## src/rtl/crash_detect_pkg.sv

```systemverilog
// Shared defaults, types and helpers for the crash detection block.
// Holds the slot count, lives, invulnerability length and score width used by every file.
package crash_detect_pkg;

   localparam int ENEMY_NUM_DEF     = 8;
   localparam int IDX_W_DEF         = 3;
   localparam int LIVES_INIT_DEF    = 3;
   localparam int INVINC_FRAMES_DEF = 60;
   localparam int SCORE_W           = 16;
   localparam int LIVES_W           = 2;

   typedef logic [SCORE_W-1:0] score_t;

   // Per-pixel layer flags captured in the input stage.
   typedef struct packed {
      logic en;
      logic enemy;
      logic bullet;
      logic me;
   } px_flags_t;

   function automatic score_t score_sat_inc(input score_t s);
      return (s == '1) ? s : s + score_t'(1);
   endfunction

endpackage

```

## src/rtl/crash_detect_if.sv

```systemverilog
// Pixel-layer inputs and game-state outputs of crash_detect, bundled as one interface.
// The slave modport is the detector's view; the master modport is the video pipeline's view.
interface crash_detect_if
   import crash_detect_pkg::*;
#(
   parameter int IDX_W = IDX_W_DEF
) ();

   logic               en_i;
   logic               v_sync_i;
   logic               enemy_alpha_i;
   logic [IDX_W-1:0]   enemy_idx_i;
   logic               bullet_alpha_i;
   logic               me_alpha_i;
   logic               crash_enemy_bullet_o;
   logic               crash_me_enemy_o;
   logic [IDX_W-1:0]   crash_idx_o;
   logic [LIVES_W-1:0] lives_o;
   score_t             score_o;
   logic               game_over_o;

   modport slave (
      input  en_i, v_sync_i, enemy_alpha_i, enemy_idx_i, bullet_alpha_i, me_alpha_i,
      output crash_enemy_bullet_o, crash_me_enemy_o, crash_idx_o, lives_o, score_o, game_over_o
   );

   modport master (
      output en_i, v_sync_i, enemy_alpha_i, enemy_idx_i, bullet_alpha_i, me_alpha_i,
      input  crash_enemy_bullet_o, crash_me_enemy_o, crash_idx_o, lives_o, score_o, game_over_o
   );

endinterface

```

## src/rtl/crash_detect_vsync_edge.sv

```systemverilog
// Frame-start detector: registers v_sync_i and flags its rising edge for one cycle.
// The pulse lines up with the input-stage registers of the pixel flags in the parent.
module crash_detect_vsync_edge (
   input  logic clk_vga,
   input  logic rst,
   input  logic v_sync_i,
   output logic frame_start_o
);

   logic vs_q, vs_d;
   logic vs_prev_q, vs_prev_d;

   always_comb begin
      vs_d      = v_sync_i;
      vs_prev_d = vs_q;
   end

   always_ff @(posedge clk_vga or posedge rst) begin
      if (rst) begin
         vs_q      <= 1'b0;
         vs_prev_q <= 1'b0;
      end else begin
         vs_q      <= vs_d;
         vs_prev_q <= vs_prev_d;
      end
   end

   assign frame_start_o = vs_q & ~vs_prev_q;

endmodule

```

## src/rtl/crash_detect.sv

```systemverilog
// Collision detector: bullet/enemy and player/enemy overlap pulses, score, lives, game over.
// Two-cycle latency: input sample register, then evaluation into registered outputs.
module crash_detect
   import crash_detect_pkg::*;
#(
   parameter int     ENEMY_NUM     = ENEMY_NUM_DEF,
   parameter int     IDX_W         = IDX_W_DEF,
   parameter int     LIVES_INIT    = LIVES_INIT_DEF,
   parameter int     INVINC_FRAMES = INVINC_FRAMES_DEF,
   parameter score_t SCORE_RST     = '0
) (
   input logic           clk_vga,
   input logic           rst,
   crash_detect_if.slave bus
);

   localparam int INV_W = (INVINC_FRAMES < 2) ? 1 : $clog2(INVINC_FRAMES + 1);
   typedef logic [INV_W-1:0] inv_t;

   logic                 frame_start;
   px_flags_t            px_q, px_d;
   logic [IDX_W-1:0]     idx_q, idx_d;

   logic [ENEMY_NUM-1:0] mask_q, mask_d, mask_eff;
   logic                 me_frame_q, me_frame_d, me_frame_eff;
   inv_t                 inv_q, inv_d, inv_eff;
   logic [LIVES_W-1:0]   lives_q, lives_d;
   score_t               score_q, score_d;
   logic                 game_over_q, game_over_d;
   logic                 eb_q, eb_d;
   logic                 me_q, me_d;
   logic [IDX_W-1:0]     crash_idx_q, crash_idx_d;
   logic                 active, hit_eb, hit_me;

   crash_detect_vsync_edge u_vsync_edge (
      .clk_vga       (clk_vga),
      .rst           (rst),
      .v_sync_i      (bus.v_sync_i),
      .frame_start_o (frame_start)
   );

   always_comb begin
      px_d.en     = bus.en_i;
      px_d.enemy  = bus.enemy_alpha_i;
      px_d.bullet = bus.bullet_alpha_i;
      px_d.me     = bus.me_alpha_i;
      idx_d       = bus.enemy_idx_i;
   end

   // Frame-start clears are applied before evaluation so an overlap on that cycle sees a fresh frame.
   always_comb begin
      active       = px_q.en & ~game_over_q & (lives_q != '0);
      mask_eff     = frame_start ? '0 : mask_q;
      me_frame_eff = frame_start ? 1'b0 : me_frame_q;
      inv_eff      = (frame_start && (inv_q != '0)) ? inv_q - inv_t'(1) : inv_q;
      hit_eb       = active & px_q.enemy & px_q.bullet & ~mask_eff[idx_q];
      hit_me       = active & px_q.enemy & px_q.me & ~me_frame_eff & (inv_eff == '0);
   end

   always_comb begin
      mask_d      = mask_q;
      me_frame_d  = me_frame_q;
      inv_d       = inv_q;
      lives_d     = lives_q;
      score_d     = score_q;
      if (active) begin
         mask_d     = mask_eff;
         me_frame_d = me_frame_eff;
         inv_d      = inv_eff;
         if (hit_eb) begin
            mask_d[idx_q] = 1'b1;
            score_d       = score_sat_inc(score_q);
         end
         if (hit_me) begin
            me_frame_d = 1'b1;
            inv_d      = inv_t'(INVINC_FRAMES);
            lives_d    = lives_q - LIVES_W'(1);
         end
      end
      eb_d        = hit_eb;
      me_d        = hit_me;
      crash_idx_d = (hit_eb | hit_me) ? idx_q : '0;
      game_over_d = game_over_q | (lives_q == '0);
   end

   always_ff @(posedge clk_vga or posedge rst) begin
      if (rst) begin
         px_q        <= '0;
         idx_q       <= '0;
         mask_q      <= '0;
         me_frame_q  <= 1'b0;
         inv_q       <= '0;
         lives_q     <= LIVES_W'(LIVES_INIT);
         score_q     <= SCORE_RST;
         game_over_q <= 1'b0;
         eb_q        <= 1'b0;
         me_q        <= 1'b0;
         crash_idx_q <= '0;
      end else begin
         px_q        <= px_d;
         idx_q       <= idx_d;
         mask_q      <= mask_d;
         me_frame_q  <= me_frame_d;
         inv_q       <= inv_d;
         lives_q     <= lives_d;
         score_q     <= score_d;
         game_over_q <= game_over_d;
         eb_q        <= eb_d;
         me_q        <= me_d;
         crash_idx_q <= crash_idx_d;
      end
   end

   assign bus.crash_enemy_bullet_o = eb_q;
   assign bus.crash_me_enemy_o     = me_q;
   assign bus.crash_idx_o          = crash_idx_q;
   assign bus.lives_o              = lives_q;
   assign bus.score_o              = score_q;
   assign bus.game_over_o          = game_over_q;

endmodule

```

## src/flat_wrapper.sv

```systemverilog
// flat-port wrapper written by rule: the top's interface ports become plain ports
module crash_detect_flat import crash_detect_pkg::*;
#(
   parameter int     ENEMY_NUM     = ENEMY_NUM_DEF,
   parameter int     IDX_W         = IDX_W_DEF,
   parameter int     LIVES_INIT    = LIVES_INIT_DEF,
   parameter int     INVINC_FRAMES = INVINC_FRAMES_DEF,
   parameter score_t SCORE_RST     = '0
)
  (clk_vga, rst, bus_en_i, bus_v_sync_i, bus_enemy_alpha_i, bus_enemy_idx_i, bus_bullet_alpha_i, bus_me_alpha_i, bus_crash_enemy_bullet_o, bus_crash_me_enemy_o, bus_crash_idx_o, bus_lives_o, bus_score_o, bus_game_over_o);
  crash_detect_if #(.IDX_W(IDX_W)) bus_i ();
  input logic clk_vga;
  input logic rst;
  input wire logic [$bits(bus_i.en_i)-1:0] bus_en_i;
  input wire logic [$bits(bus_i.v_sync_i)-1:0] bus_v_sync_i;
  input wire logic [$bits(bus_i.enemy_alpha_i)-1:0] bus_enemy_alpha_i;
  input wire logic [$bits(bus_i.enemy_idx_i)-1:0] bus_enemy_idx_i;
  input wire logic [$bits(bus_i.bullet_alpha_i)-1:0] bus_bullet_alpha_i;
  input wire logic [$bits(bus_i.me_alpha_i)-1:0] bus_me_alpha_i;
  output wire logic [$bits(bus_i.crash_enemy_bullet_o)-1:0] bus_crash_enemy_bullet_o;
  output wire logic [$bits(bus_i.crash_me_enemy_o)-1:0] bus_crash_me_enemy_o;
  output wire logic [$bits(bus_i.crash_idx_o)-1:0] bus_crash_idx_o;
  output wire logic [$bits(bus_i.lives_o)-1:0] bus_lives_o;
  output wire logic [$bits(bus_i.score_o)-1:0] bus_score_o;
  output wire logic [$bits(bus_i.game_over_o)-1:0] bus_game_over_o;
  assign bus_i.en_i = bus_en_i;
  assign bus_i.v_sync_i = bus_v_sync_i;
  assign bus_i.enemy_alpha_i = bus_enemy_alpha_i;
  assign bus_i.enemy_idx_i = bus_enemy_idx_i;
  assign bus_i.bullet_alpha_i = bus_bullet_alpha_i;
  assign bus_i.me_alpha_i = bus_me_alpha_i;
  assign bus_crash_enemy_bullet_o = bus_i.crash_enemy_bullet_o;
  assign bus_crash_me_enemy_o = bus_i.crash_me_enemy_o;
  assign bus_crash_idx_o = bus_i.crash_idx_o;
  assign bus_lives_o = bus_i.lives_o;
  assign bus_score_o = bus_i.score_o;
  assign bus_game_over_o = bus_i.game_over_o;
  crash_detect #(.ENEMY_NUM(ENEMY_NUM), .IDX_W(IDX_W), .LIVES_INIT(LIVES_INIT), .INVINC_FRAMES(INVINC_FRAMES), .SCORE_RST(SCORE_RST)) u_core (.clk_vga(clk_vga), .rst(rst), .bus(bus_i));
endmodule
```

## config.mk

```make
export PLATFORM = ihp-sg13g2
export DESIGN_NAME = crash_detect_flat
export DESIGN_NICKNAME = d
export VERILOG_FILES = /design/src/rtl/crash_detect_pkg.sv /design/src/rtl/crash_detect_if.sv /design/src/rtl/crash_detect_vsync_edge.sv /design/src/rtl/crash_detect.sv /design/src/flat_wrapper.sv
export SDC_FILE = /design/constraint.sdc
export NUM_CORES = 1
export LEC_CHECK = 0
export BUFFER_PORTS_ARGS = -buffer_cell sg13g2_buf_2
export CAP_MARGIN = 20
export CORE_UTILIZATION = 40
export CTS_CLUSTER_DIAMETER = 100
export DETAILED_ROUTE_END_ITERATION = 10
export PLACE_DENSITY = 0.64
export SLEW_MARGIN = 5
export SYNTH_ARGS = -nofsm -noshare
export SYNTH_HDL_FRONTEND = slang
export SYNTH_SLANG_ARGS = --single-unit
```

## constraint.sdc

```tcl
create_clock -name clk_vga -period 3.8 [get_ports clk_vga]
set_input_delay 0.57 -clock clk_vga [delete_from_list [all_inputs] [get_ports clk_vga]]
set_output_delay 0.57 -clock clk_vga [all_outputs]
set_load 0.05 [all_outputs]
```

## ihp-sg13g2_excerpts/config.mk

```make
# Excerpt of ihp-sg13g2/config.mk
# A value set with ?= is a default, which the design's own settings replace.
export DONT_USE_CELLS += \
sg13g2_lgcp_1 \
sg13g2_sighold \
sg13g2_slgcp_1 \
sg13g2_dfrbp_2
export IO_PLACER_V ?= Metal2
export IO_PLACER_H ?= Metal3
export MIN_ROUTING_LAYER    ?= Metal2
export MAX_ROUTING_LAYER    ?= Metal5
```

## ihp-sg13g2_excerpts/tech.lef

```lef
# Excerpt of ihp-sg13g2/lef/sg13g2_tech.lef
LAYER Metal2
  TYPE ROUTING ;
  DIRECTION VERTICAL ;
  PITCH 0.48 ;
  WIDTH 0.20 ;
END Metal2
LAYER Metal3
  TYPE ROUTING ;
  DIRECTION HORIZONTAL ;
  PITCH 0.42 ;
  WIDTH 0.20 ;
END Metal3
LAYER Metal4
  TYPE ROUTING ;
  DIRECTION VERTICAL ;
  PITCH 0.48 ;
  WIDTH 0.20 ;
END Metal4
LAYER Metal5
  TYPE ROUTING ;
  DIRECTION HORIZONTAL ;
  PITCH 0.42 ;
  WIDTH 0.20 ;
END Metal5
# Excerpt of ihp-sg13g2/lef/sg13g2_stdcell.lef
SITE CoreSite
  CLASS CORE ;
  SIZE 0.48 BY 3.78 ;
END CoreSite
```

## ihp-sg13g2_excerpts/setRC.tcl

```tcl
# Excerpt of ihp-sg13g2/setRC.tcl
# kohm/um and pF/um, for estimates until the routed wires are extracted.
set_layer_rc -layer Metal2 -resistance 2.53519E-03 -capacitance 1.69121E-04
set_layer_rc -layer Metal3 -resistance 1.54329E-03 -capacitance 1.82832E-04
set_layer_rc -layer Metal4 -resistance 6.31424E-04 -capacitance 1.66454E-04
set_layer_rc -layer Metal5 -resistance 6.84051E-04 -capacitance 8.57431E-05
set_wire_rc -signal -resistance 2.07259E-03 -capacitance 1.73072E-04
set_wire_rc -clock -resistance 2.48603E-03 -capacitance 1.44812E-04
```

## ihp-sg13g2_excerpts/cells.lib

```liberty
/* An excerpt, not the whole library; the values are those that the flow read. Cells: for some kinds
   of gate, the type with the most total area after synthesis (run 1). It also covers part of the
   worst setup path after layout (run 1). Delay tables are given for some arcs of that path. Of an
   arc's conditions, only those that set its delay on the path are kept. Further tables are
   examples, with their first few index points only. Other cells, attributes and tables are omitted.
   */
/* ihp-sg13g2/lib/sg13g2_stdcell_typ_1p20V_25C.lib */
library (sg13g2_stdcell_typ_1p20V_25C) {
  delay_model : table_lookup;
  capacitive_load_unit (1,pf);
  leakage_power_unit : "1pW";
  time_unit : "1ns";
  voltage_unit : "1V";
  nom_temperature : 25;
  nom_voltage : 1.2;
  operating_conditions (sg13g2_stdcell_typ_1p20V_25C) {
    process : 1;
    temperature : 25;
    voltage : 1.2;
  }
  lu_table_template (TIMING_DELAY_7x7ds1) {
    variable_1 : input_net_transition;
    variable_2 : total_output_net_capacitance;
  }
  power_lut_template (passive_POWER_7x1ds1) {
    variable_1 : input_transition_time;
  }
  cell (sg13g2_and2_1) {
    area : 9.072;
    cell_leakage_power : 137.61;
    pin (X) {
      direction : "output";
      function : "(A*B)";
    }
    pin (A) {
      direction : "input";
      capacitance : 0.00254256;
    }
    pin (B) {
      direction : "input";
      capacitance : 0.00253612;
    }
  }
  cell (sg13g2_dfrbpq_1) {
    area : 48.9888;
    cell_leakage_power : 510.516;
    pin (Q) {
      direction : "output";
      function : "IQ";
      timing () {
        related_pin : "CLK";
        timing_sense : non_unate;
        timing_type : rising_edge;
        cell_rise (TIMING_DELAY_7x7ds1) {
          index_1 ("0.0186, 0.0966, 0.174, 0.3294, 0.6408, 1.263, 2.5074");
          index_2 ("0.001, 0.0234, 0.039, 0.0648, 0.108, 0.18, 0.3");
          values ( \
            "0.156312, 0.221556, 0.264872, 0.336742, 0.456284, 0.655461, 0.98727", \
            "0.193883, 0.259702, 0.303134, 0.374646, 0.494267, 0.693571, 1.02603", \
            "0.219552, 0.28525, 0.328671, 0.400172, 0.519756, 0.718981, 1.05283", \
            "0.258003, 0.323679, 0.367198, 0.438686, 0.558207, 0.75734, 1.0894", \
            "0.313349, 0.378983, 0.422406, 0.494019, 0.613563, 0.812697, 1.14462", \
            "0.389671, 0.455303, 0.498808, 0.570266, 0.689911, 0.889149, 1.22102", \
            "0.492522, 0.55849, 0.601935, 0.673454, 0.793027, 0.992345, 1.32417" \
          );
        }
      }
    }
    pin (CLK) {
      direction : "input";
      capacitance : 0.00276968;
      internal_power () {
        rise_power (passive_POWER_7x1ds1) {
          index_1 ("0.0186, 0.0966");
          values ( \
            "0.0110468, 0.0106605" \
          );
        }
      }
    }
    pin (D) {
      direction : "input";
      capacitance : 0.00141962;
    }
    pin (RESET_B) {
      direction : "input";
      capacitance : 0.00508666;
    }
    ff (IQ,IQN) {
      clear : "RESET_B'";
      clocked_on : "CLK";
      next_state : "D";
    }
  }
  cell (sg13g2_mux2_1) {
    area : 18.144;
    pin (X) {
      direction : "output";
      function : "(!S*A0)+(S*A1)";
      timing () {
        related_pin : "S";
        timing_sense : negative_unate;
        timing_type : combinational;
        when : "(A0 * !A1)";
        cell_fall (TIMING_DELAY_7x7ds1) {
          index_1 ("0.0186, 0.0966, 0.174, 0.3294, 0.6408, 1.263, 2.5074");
          index_2 ("0.001, 0.0234, 0.039, 0.0648, 0.108, 0.18, 0.3");
          values ( \
            "0.138607, 0.204684, 0.240811, 0.299048, 0.395457, 0.555442, 0.821987", \
            "0.171992, 0.237997, 0.274246, 0.332492, 0.428918, 0.58914, 0.855724", \
            "0.193266, 0.259153, 0.295551, 0.353757, 0.450214, 0.610351, 0.876965", \
            "0.223782, 0.289763, 0.326061, 0.384371, 0.480781, 0.640974, 0.90745", \
            "0.268417, 0.334422, 0.370815, 0.429111, 0.525507, 0.685743, 0.952196", \
            "0.330238, 0.396961, 0.433315, 0.491585, 0.588106, 0.748273, 1.01484", \
            "0.412935, 0.481315, 0.517845, 0.576458, 0.672935, 0.833431, 1.0999" \
          );
        }
      }
    }
    pin (A0) {
      direction : "input";
      capacitance : 0.00278055;
    }
    pin (A1) {
      direction : "input";
      capacitance : 0.00288461;
    }
    pin (S) {
      direction : "input";
      capacitance : 0.00505031;
    }
  }
  cell (sg13g2_nand4_1) {
    area : 10.8864;
    cell_leakage_power : 91.5718;
    pin (Y) {
      direction : "output";
      function : "!(A*B*C*D)";
    }
    pin (A) {
      direction : "input";
      capacitance : 0.00287103;
    }
    pin (B) {
      direction : "input";
      capacitance : 0.00301034;
    }
    pin (C) {
      direction : "input";
      capacitance : 0.00302907;
    }
    pin (D) {
      direction : "input";
      capacitance : 0.00299934;
    }
  }
  cell (sg13g2_o21ai_1) {
    area : 9.072;
    cell_leakage_power : 126.64;
    pin (Y) {
      direction : "output";
      function : "!((A1+A2)*B1)";
    }
    pin (A1) {
      direction : "input";
      capacitance : 0.00337155;
    }
    pin (A2) {
      direction : "input";
      capacitance : 0.0033406;
    }
    pin (B1) {
      direction : "input";
      capacitance : 0.00320963;
    }
  }
  cell (sg13g2_xnor2_1) {
    area : 14.5152;
    cell_leakage_power : 194.767;
    pin (Y) {
      direction : "output";
      function : "!(A^B)";
    }
    pin (A) {
      direction : "input";
      capacitance : 0.00562179;
    }
    pin (B) {
      direction : "input";
      capacitance : 0.00508831;
    }
  }
}
```

# The excerpt's cells in the synthesized netlist (run 1)
[synth_cells_by_type]
columns = ["lib_cell", "n", "area_um2"]
rows = [
  ["dfrbpq_1", 48, 2351.5],
  ["xnor2_1", 14, 203.2],
  ["nand4_1", 14, 152.4],
  ["o21ai_1", 14, 127.0],
  ["and2_1", 12, 108.9],
  ["mux2_1", 3, 54.4],
  ["other types (23)", 83, 803.8],
  ["all cells", 188, 3801.2],
]

# Cell delays on the worst setup path of the routed design (run 1)
# Extracted parasitics: loads include the wires, and delays are computed at the effective capacitance, not at the whole load.
[layout_launch]
kind = "flip-flop to flip-flop"
launch_clk_at_ns = 0.2275
[layout_path_arcs]
columns = ["lib_cell", "pins", "edges", "input_wire_delay_ns", "in_slew_ns", "fanout", "output_load_pF", "arc_delay_ns"]
rows = [
  ["dfrbpq_1", "CLK -> Q", "rise -> rise", 0.0000, 0.0404, 5, 0.0171, 0.2137],
  ["buf_1", "A -> X", "rise -> rise", 0.0002, 0.0774, 5, 0.0265, 0.1494],
  ["mux2_1", "S -> X", "rise -> fall", 0.0003, 0.1142, 1, 0.0043, 0.1866],
  ["or3_1", "C -> X", "fall -> fall", 0.0000, 0.0384, 1, 0.0036, 0.1287],
  ["nand4_1", "D -> Y", "fall -> rise", 0.0000, 0.0363, 5, 0.0207, 0.1018],
  ["buf_1", "A -> X", "rise -> rise", 0.0003, 0.1207, 8, 0.0389, 0.1990],
  ["buf_1", "A -> X", "rise -> rise", 0.0005, 0.1640, 8, 0.0340, 0.1972],
  ["nand4_1", "B -> Y", "rise -> fall", 0.0005, 0.1444, 1, 0.0057, 0.1490],
  ["xnor2_1", "B -> Y", "fall -> fall", 0.0000, 0.1129, 1, 0.0024, 0.1143],
]
[layout_capture]
arrival_time_ns = 1.6690
required_time_ns = 3.9181
path_slack_ns = 2.2491

==> out/metrics.cfg, run 1 <==
[detailed_routing]
drt-total-wl_mm=5.82
vias=1501
post_drt_wl_per_cell_um=24.7
post_drt_via_cell_ratio=6.36
drc_errors=0
first_iter_violations=104
drtPass1Iterations=4
postRouteAntennaNets=0

[clock_tree]
cts_root_buf=buf_4
clock_sinks=48
cts.reportedPaths.clkPinSlew_ps=50
ctsResizeCount=0
clkLatencyLatePin_ps=230
postCtsHoldBufs=0
cts_tree=done
cts_setup_buffers=0
cts_max_path_buffers=2
htree_levels=3
cts_buffers=9

[setup_path]
critical_path.cell_chain=buf_1, mux2_1, or3_1, nand4_1, buf_1, buf_1, nand4_1, xnor2_1
worstSetupPathType=flip-flop to flip-flop
r2r_end=u_core.bus.score_o[6]$_DFFE_PP0P_
reg2reg_depth=8
slowest_stage=dfrbpq_1
path_max_fanout=8
max_stage_delay_ps=210
crit_path_end_kind=flip-flop
arrival_ps=1670
regToRegSetupSlack_ps=2250
cp_top_family=buffers and inverters
worst-path-buf-inv=3
crit_top_cell=buf_1
reg2reg_from=u_core.idx_q[1]$_DFF_PP0_
cp_data_required_time_ps=3920
startpoint_type=flip-flop

[timing]
hold_viol_final=0
tns_ps=0
setup_viol=0
max_freq_mhz=645
rsz0062_at_grt=no
max_slew.worst_pin.slew_ps=389
skew_ps=5.04
drv_slew=0
slew-limit-headroom=0.845
drv_fanout=0
min_period_ps=1550
hold_slack_ps=231
period_share=0.408

[floorplanning]
coreArea_um2=9160
ios=34
die_h_um=132
die_area_um2=17600
die_w_um=132
initial_utilization=0.415
rows=25
nWellTaps=0

[grt]
grt_max_degree=9
antenna_found_initial=0
grt_pass1_wl_mm=9.71
track_usage=0.0505
gr-total-overflow=0
grt_pass1_vias=1603

[cells_and_area]
final_nets=248
layout_commonest_cell=dfrbpq_1
drive_above_1_share=0.191
area_delta_synth_final_pct=12.0
diodes=0
layout_common_cells=dfrbpq_1 (48), buf_2 (33)
final_cells=236

[pwr]
peakVddDrop_uv=2230
p_per_area_nw_per_um2=295
finalPower_mw=1.26
p_leak_nw=325

[placement]
place_inst=227
place_hpwl_mm=4.42
gp_congestion=0.518
numPortBuffers=33

[synthesis]
syn_nets=198
yosys_warnings=1
synthDistinctLibCells=29
synthFlopType=dfrbpq_1
ys_seq_area_frac=0.619
synth_cells=188
syn_area_um2=3800
synth_seq_cells=48
syn_avg_cell_area_um2=20.2

[hold_path]
hold_path_class=flip-flop to flip-flop
hp-start=u_core.u_vsync_edge.vs_prev_d$_DFF_PP0_
min_to=u_core.u_vsync_edge.vs_prev_q$_DFF_PP0_
whs_path_depth=0

[job]
max_cap_violations=0

[status]
status=finished, final reports clean

how the worst max path moves through the flow:
stage	startpoint	endpoint	slack (ps)	cells past startpoint
CTS	u_core.idx_q[1]$_DFF_PP0_	u_core.bus.score_o[6]$_DFFE_PP0P_	2250	8
floorplan	rst	u_core.bus.crash_enemy_bullet_o$_DFF_PP0_	2180	1
global placement	rst	u_core.mask_q[0]$_DFFE_PP0P_	2110	5
global route	u_core.idx_q[1]$_DFF_PP0_	u_core.bus.score_o[8]$_DFFE_PP0P_	2110	8
detailed placement	rst	u_core.mask_q[0]$_DFFE_PP0P_	2090	5
finish	u_core.idx_q[1]$_DFF_PP0_	u_core.bus.score_o[6]$_DFFE_PP0P_	2250	8
metal layers:
| layer | wire (um) | vias to the layer above | part of all wire | global-route usage |
|---|---|---|---|---|
| Metal1 | - | 788 | - | - |
| Metal2 | 2960 | 689 | 0.51 | 0.125 |
| Metal3 | 2770 | 22 | 0.48 | 0.0820 |
| Metal4 | 87 | 2 | 0.015 | 0 |
| Metal5 | 3 | - | 0.00052 | 0 |
kinds of logic (layout without fill, tap and decap cells):
group / count (synthesis) / count (layout) / share of synthesized area
simple gates: 83 / 83 / 0.214
xor+xnor: 14 / 14 / 0.0535
buf+inv: 17 / 65 / 0.0320
flops: 48 / 48 / 0.619
compound gates: 22 / 22 / 0.0578
mux: 4 / 4 / 0.0243
synth_stat cells, types with 4 or more instances:
cell type | instances | area [um^2]
dfrbpq_1 | 48 | 2350
inv_1 | 11 | 59.9
nor2_1 | 5 | 36.3
nor3_1 | 5 | 45.4
xnor2_1 | 14 | 203
and2_1 | 12 | 109
and4_1 | 4 | 58.1
nand3_1 | 8 | 72.6
nand4_1 | 14 | 152
nand2_1 | 14 | 102
o21ai_1 | 14 | 127
nand2b_1 | 6 | 54.4
a21o_1 | 4 | 50.8
final cells by class:
type / instances / area, um^2
clock buffers: 9 / 131
fillers: 547 / 4910
inverters: 11 / 59.9
multi-input cells: 123 / 1330
flip-flops and latches: 48 / 2350
repair buffers: 45 / 386
flip-flops by register name, summed over array words and instances, names as in the netlist:
name and count:
u_core.bus.crash_enemy_bullet_o 1, u_core.inv_q 6, u_core.mask_q 8, u_core.px_q 4, u_core.bus.crash_me_enemy_o 1, u_core.bus.game_over_o 1
u_core.idx_q 3, u_core.me_frame_q 1, u_core.bus.score_o 16, u_core.bus.crash_idx_o 3, u_core.bus.lives_o 2, u_core.u_vsync_edge.vs_prev_q 1
u_core.u_vsync_edge.vs_prev_d 1
power breakdown:
| group | switching [mW] | internal, mW |
|---|---|---|
| logic | 0.134 | 0.0717 |
| registers | 0.0558 | 0.806 |
| clock network | 0.102 | 0.0869 |
stage by stage:
| stage | utilization | area [um^2] | worst slack (ps) |
|---|---|---|---|
| detailed placement | 0.450 | 4130 | 2090 |
| CTS | 0.465 | 4260 | 2250 |
| floorplan | - | 3800 | 2180 |
| global route | 0.465 | 4260 | 2110 |
| global placement | 0.450 | 4130 | 2110 |
| finish | 0.465 | 4260 | 2250 |
Power figures use the tool's default switching activity.
==> run 2: changes to the inputs <==
--- a/config.mk
+++ b/config.mk
@@ -5,12 +5,13 @@
 export SDC_FILE = /design/constraint.sdc
 export NUM_CORES = 1
 export LEC_CHECK = 0
+export ABC_AREA = 1
 export BUFFER_PORTS_ARGS = -buffer_cell sg13g2_buf_2
 export CAP_MARGIN = 20
 export CORE_UTILIZATION = 40
 export CTS_CLUSTER_DIAMETER = 100
 export DETAILED_ROUTE_END_ITERATION = 10
-export PLACE_DENSITY = 0.64
+export PLACE_DENSITY = 0.66
 export SLEW_MARGIN = 5
 export SYNTH_ARGS = -nofsm -noshare
 export SYNTH_HDL_FRONTEND = slang
==> constraint.sdc (replaced) <==
create_clock -name clk_vga -period 1.3 [get_ports clk_vga]
set_input_delay 0.195 -clock clk_vga [delete_from_list [all_inputs] [get_ports clk_vga]]
set_output_delay 0.195 -clock clk_vga [all_outputs]
set_load 0.05 [all_outputs]
==> run 2 against run 1 <==
Sequential power rose to 2.9 times the previous value. The run now ends with negative setup slack unresolved. First-iteration DRC count down 17%. Hold slack worse by 180 ps.
==> out/metrics.cfg, run 2 <==
[status]
status=complete, but fails checks
violations=negative setup slack

[clock_tree]
htree_levels=3  ; unchanged
cts_root_buf=buf_4
clock_sinks=48  ; unchanged
cts_tree=done
cts.reportedPaths.clkPinSlew_ps=50  ; about the same
clkLatencyLatePin_ps=230  ; about the same
postCtsHoldBufs=0  ; unchanged
cts_max_path_buffers=2  ; unchanged
cts_buffers=9  ; unchanged

[synthesis]
synth_top_cell_by_area=dfrbpq_1
yosys_warnings=1  ; unchanged
synthFlopType=dfrbpq_1
synth_cells=242  ; +29%
syn_nets=252  ; +27%
ys_seq_area_frac=0.585  ; -0.0340
synth_area_leaders=dfrbpq_1 (58%), nand3_1 (7.2%), nand2_1 (6.9%), inv_1 (4.6%), o21ai_1 (3.6%)
yosysTopAreaCellShare=0.585  ; -0.0340
synthDistinctLibCells=23  ; -21%
syn_area_um2=4020  ; +5.8%
post-synth-top-count-cell=dfrbpq_1
syn_avg_cell_area_um2=16.6  ; -18%
synth_commonest_cells=dfrbpq_1 (48), nand2_1 (38), inv_1 (34)
synth_seq_cells=48  ; unchanged

[pwr]
p_leak_nw=314  ; -3.5%
finalPower_mw=3.92  ; +210%
p_per_area_nw_per_um2=756  ; +160%
peakVddDrop_uv=6230  ; +180%

[timing]
max_slew.worst_pin.slew_ps=226  ; -164 ps
min_period_ps=1470  ; -78.5 ps
skew_ps=4.55  ; -0.481 ps
drv_slew=0  ; unchanged
hold_viol_final=0  ; unchanged
drv_fanout=0  ; unchanged
period_share=1.13  ; +0.724
setup_viol=16  ; +16
rsz0062_at_grt=yes
finalWorstSetupSlack_ps=-172  ; -2420 ps
slew-limit-headroom=0.910  ; +0.0652
max_freq_mhz=679  ; +5.3%

[placement]
place_hpwl_mm=5.09  ; +15%
gp_congestion=0.472  ; -8.9%
numPortBuffers=33  ; unchanged

[grt]
antenna_found_initial=0  ; unchanged
track_usage=0.0546  ; +0.00406
grt_use_metal3=0.0877  ; +0.00573
use_metal4=0  ; unchanged
gr-total-overflow=0  ; unchanged
grt_max_degree=9  ; unchanged
grt_pass1_wl_mm=11.2  ; +15%
use_metal2=0.136  ; +0.0106
grt_pass1_vias=1925  ; +20%
grt.busiest_layer=Metal2

[floorplanning]
initial_utilization=0.410  ; -0.00490
nWellTaps=0  ; unchanged
die_area_um2=18300  ; +4.3%
ios=34  ; unchanged
coreArea_um2=9810  ; +7.1%
die_w_um=135  ; +2.1%
die_h_um=135  ; +2.1%
rows=26  ; +4.0%

[detailed_routing]
post_drt_wl_per_cell_um=20.0  ; -19%
drc_errors=0  ; unchanged
post_drt_via_cell_ratio=5.48  ; -14%
first_iter_violations=86  ; -17%
postRouteAntennaNets=0  ; unchanged
vias=1946  ; +30%
drtPass1Iterations=4  ; unchanged
drt-total-wl_mm=7.10  ; +22%

[setup_path]
cp_data_required_time_ps=1410  ; -2510 ps
startpoint_type=flip-flop
path_max_fanout=3  ; -5
arrival_ps=1590  ; -80 ps
worstSetupPathType=flip-flop to flip-flop
crit_path_end_kind=flip-flop

[cells_and_area]
area_delta_synth_final_pct=28.9
largest_reg_flops=16  ; unchanged
diodes=0  ; unchanged
final_nets=360  ; +45%
layout_common_cells=buf_1 (62), buf_2 (42), dfrbpq_1 (41), nand2_1 (33), nand3_1 (32)
layout_commonest_cell=buf_1
drive_above_1_share=0.310  ; +0.119
utilization=0.528  ; +0.0639

[job]
max_cap_violations=0  ; unchanged

[hold_path]
hold_path_class=input port to flip-flop

run 2: final timing paths:
path,from,to,cells past startpoint,slack [ps]
min in group asynchronous,rst,u_core.bus.game_over_o$_DFF_PP0_,2,330
setup reg to reg,u_core.bus.score_o[0]$_DFFE_PP0P_,u_core.bus.score_o[10]$_DFFE_PP0P_,14,-170
max in group asynchronous,rst,u_core.mask_q[0]$_DFFE_PP0P_,5,440
hold reg to reg,u_core.u_vsync_edge.vs_prev_d$_DFF_PP0_,u_core.u_vsync_edge.vs_prev_q$_DFF_PP0_,0,210
hold / removal,bus_enemy_idx_i[0],u_core.idx_q[0]$_DFF_PP0_,1,50
setup / recovery,u_core.bus.score_o[0]$_DFFE_PP0P_,u_core.bus.score_o[10]$_DFFE_PP0P_,14,-170
run 2: where the power goes:
group / total (mW) / switching, mW / internal [mW]
registers: 2.46 / 0.101 / 2.35
clock network: 0.627 / 0.312 / 0.315
logic: 0.839 / 0.525 / 0.314
run 2: cells by family after synthesis:
| group | after synthesis | share of synthesized area |
|---|---|---|
| simple gates | 120 | 0.263 |
| compound gates | 25 | 0.0591 |
| xor+xnor | 9 | 0.0325 |
| buf+inv | 40 | 0.0613 |
| flops | 48 | 0.585 |
run 2: final cells by class:
| cell class | count | area (um^2) |
|---|---|---|
| Sequential cell | 48 | 2360 |
| Multi-Input combinational cell | 154 | 1520 |
| Clock buffer | 16 | 181 |
| Fill cell | 572 | 4630 |
| Inverter | 34 | 203 |
| Timing Repair Buffer | 103 | 913 |
run 2: what timing repair did:
item / in CTS / in global routing
setup buffers: 5 / 19
pin swaps: 2 / 10
endpoints found under the setup margin: 23 / 30
resized for setup: 7 / 33
run 2: metal layers:
| metal | part of all wire | wire [um] |
|---|---|---|
| Metal5 | 0 | 0 |
| Metal3 | 0.43 | 3060 |
| Metal2 | 0.54 | 3810 |
| Metal4 | 0.033 | 234 |
run 2: critical path: stages (launching register included):
cell and delay, ps:
dfrbpq_2 190, nand2_2 60, nor3_2 100, nand4_1 170, nor3_2 110, buf_1 90, buf_1 70, buf_1 80
buf_1 70, buf_1 70, buf_1 90, a21oi_1 70, nor2b_1 70, nand3_1 90, nand2_1 50
run 2: through the flow:
step                      area, um^2  hold slack [ps]  cells  setup WS [ps]  setup TNS (ps)
after detailed placement        4690              204    317           -132           -1790
final                           5190             49.9    355           -172           -2190
after floorplan                 4040              193    242           -490           -7060
after global routing            5190             14.7    355           -325           -5310
after global placement          4680              201    315          -51.6            -518
after CTS                       4940             33.8    337           -139           -1830
==> run 3: changes to the inputs <==
--- a/config.mk
+++ b/config.mk
@@ -11,7 +11,6 @@
 export CORE_UTILIZATION = 40
 export CTS_CLUSTER_DIAMETER = 100
 export DETAILED_ROUTE_END_ITERATION = 10
-export PLACE_DENSITY = 0.66
 export SLEW_MARGIN = 5
 export SYNTH_ARGS = -nofsm -noshare
 export SYNTH_HDL_FRONTEND = slang
==> run 3 against run 2 <==
The run still ends with negative setup slack unresolved. Via count fell by 5.1%. Maximum frequency rose by 5.1%. Combinational power hardly changed. Highest routed layer unchanged. Critical endpoint is now u_core.bus.score_o[6]$_DFFE_PP0P_. Critical path type unchanged.
==> out/metrics.cfg, run 3 (synthesized netlist as in run 2, its figures left out) <==
[grt]
grt_pass1_wl_mm=11.1  ; -0.97%
grt_pass1_vias=1858  ; -3.5%
antenna_found_initial=0  ; unchanged
grt_max_degree=9  ; unchanged
track_usage=0.0539  ; -0.000732
gr-total-overflow=0  ; unchanged

[timing]
rsz0062_at_grt=yes
setup_viol=16  ; unchanged
hold_slack_ps=49.0  ; -0.905 ps
drv_fanout=0  ; unchanged
skew_ps=4.34  ; -0.219 ps
hold_viol_final=0  ; unchanged
slew-limit-headroom=0.907  ; -0.00337
period_share=1.08  ; -0.0551
finalWorstSetupSlack_ps=-101  ; +71.7 ps
max_slew.worst_pin.slew_ps=234  ; +8.45 ps
drv_slew=0  ; unchanged
tns_ps=-1120  ; +1060 ps
min_period_ps=1400  ; -71.6 ps
max_freq_mhz=714  ; +5.1%

[hold_path]
hold_path_class=input port to flip-flop

[setup_path]
path_max_fanout=3  ; unchanged
arrival_ps=1510  ; -80 ps
critical_path.cell_chain=nand2_2, nor3_2, nand4_1, nor3_2, nand3_1, nor3_2, nand3_1, buf_2, buf_8, nand3_1, nand2_1
startpoint_type=flip-flop
max_stage_delay_ps=190  ; about the same
regToRegSetupSlack_ps=-100  ; +70 ps
cp_data_required_time_ps=1410  ; about the same
worstSetupPathType=flip-flop to flip-flop
crit_path_end_kind=flip-flop
slowest_stage=dfrbpq_2

[cells_and_area]
n_fill_cell=570  ; -0.35%
diodes=0  ; unchanged
area_delta_synth_final_pct=27.2
multi_input_area_um2=1530  ; +0.12%
final_area_um2=5110  ; -1.4%
layout_common_cells=buf_1 (56), buf_2 (43), dfrbpq_1 (41), nand3_1 (32), nand2_1 (30)
drive_above_1_share=0.309  ; -0.000404
layout_commonest_cell=buf_1
utilization=0.521  ; -0.00721
final_nets=354  ; -1.7%
regArea_um2=2360  ; unchanged
largest_reg_flops=16  ; unchanged

[floorplanning]
rows=26  ; unchanged
coreArea_um2=9810  ; unchanged
die_w_um=135  ; unchanged
die_area_um2=18300  ; unchanged
initial_utilization=0.410  ; unchanged
die_h_um=135  ; unchanged
nWellTaps=0  ; unchanged
ios=34  ; unchanged

[placement]
placed_area_um2=4690  ; about the same
place_hpwl_mm=5.23  ; +2.6%
numPortBuffers=33  ; unchanged
pre_cts_ws_ps=-107  ; +25.1 ps
gp_congestion=0.470  ; -0.28%

[detailed_routing]
vias=1847  ; -5.1%
drc_errors=0  ; unchanged
drtPass1Iterations=4  ; unchanged
first_iter_violations=132  ; +53%
drt-total-wl_mm=7.00  ; -1.5%
postRouteAntennaNets=0  ; unchanged
post_drt_wl_per_cell_um=20.0  ; +0.19%
post_drt_via_cell_ratio=5.29  ; -3.5%

[clock_tree]
clkLatencyLatePin_ps=230  ; about the same
cts_max_path_buffers=2  ; unchanged
cts_buffers=9  ; unchanged
cts_root_buf=buf_4
postCtsHoldBufs=0  ; unchanged
clock_sinks=48  ; unchanged
cts_tree=done
htree_levels=3  ; unchanged
cts.reportedPaths.clkPinSlew_ps=50  ; about the same

[pwr]
p_per_area_nw_per_um2=765  ; +1.2%
p_leak_nw=318  ; +1.5%
peakVddDrop_uv=7350  ; +18%

[status]
status=complete, but fails checks
violations=negative setup slack

[job]
max_cap_violations=0  ; unchanged

## run 3: cell count changes in the layout (fill, tap and decap cells not counted), moves of 2 or more
cell	previous run	this run
buf_1	62	56
nand2_1	33	30
inv_2	10	7
inv_1	24	27
buf_8	5	3
nand2_2	17	20
## run 3: per-stage QoR
step | power, mW | instances
3_3_place_gp | 3.22 | 319
6_report | 3.92 | 349
5_1_grt | 4.09 | 349
4_1_cts | 3.90 | 339
3_5_place_dp | 3.24 | 319
2_1_floorplan | 2.96 | 242
## run 3: timing repair
item                                    4_1_cts  5_1_grt
endpoints found under the setup margin       17       30
setup buffers                                 6       10
pin swaps                                     6       11
resized for setup                            12       25
## run 3: power breakdown
part | total [mW] | switching [mW] | internal [mW]
clock network | 0.636 | 0.321 | 0.315
logic | 0.836 | 0.535 | 0.301
registers | 2.44 | 0.0886 | 2.35
## run 3: metal layers
| metal | GRT usage | wire [um] | vias up |
|---|---|---|---|
| Metal1 | - | - | 1042 |
| Metal2 | 0.133 | 3990 | 784 |
| Metal3 | 0.0873 | 2910 | 21 |
| Metal4 | 0 | 98 | 0 |
| Metal5 | 0 | 0 | - |
## run 3: path summary, 6_finish.rpt
path,from,cells past startpoint,to
max,u_core.bus.score_o[0]$_DFFE_PP0P_,11,u_core.bus.score_o[6]$_DFFE_PP0P_
min,bus_enemy_idx_i[2],1,u_core.idx_q[2]$_DFF_PP0_
max reg2reg,u_core.bus.score_o[0]$_DFFE_PP0P_,11,u_core.bus.score_o[6]$_DFFE_PP0P_
min reg2reg,u_core.u_vsync_edge.vs_prev_d$_DFF_PP0_,0,u_core.u_vsync_edge.vs_prev_q$_DFF_PP0_
max in group asynchronous,rst,4,u_core.idx_q[0]$_DFF_PP0_
min in group asynchronous,rst,2,u_core.bus.score_o[2]$_DFFE_PP0P_
## run 3: critical path: cells and delay by family, from the launching register on
kind / cells / cell delay, ps
DFF: 1 / 190
and+or+nand+nor: 9 / 890
buffers and inverters: 2 / 210
## run 3: layout make-up
cell class	instances	share of cell area
inverter	34	0.0387
clock buffer	16	0.0355
sequential	48	0.462
multi-input combinational	154	0.298
timing repair buffer	97	0.165
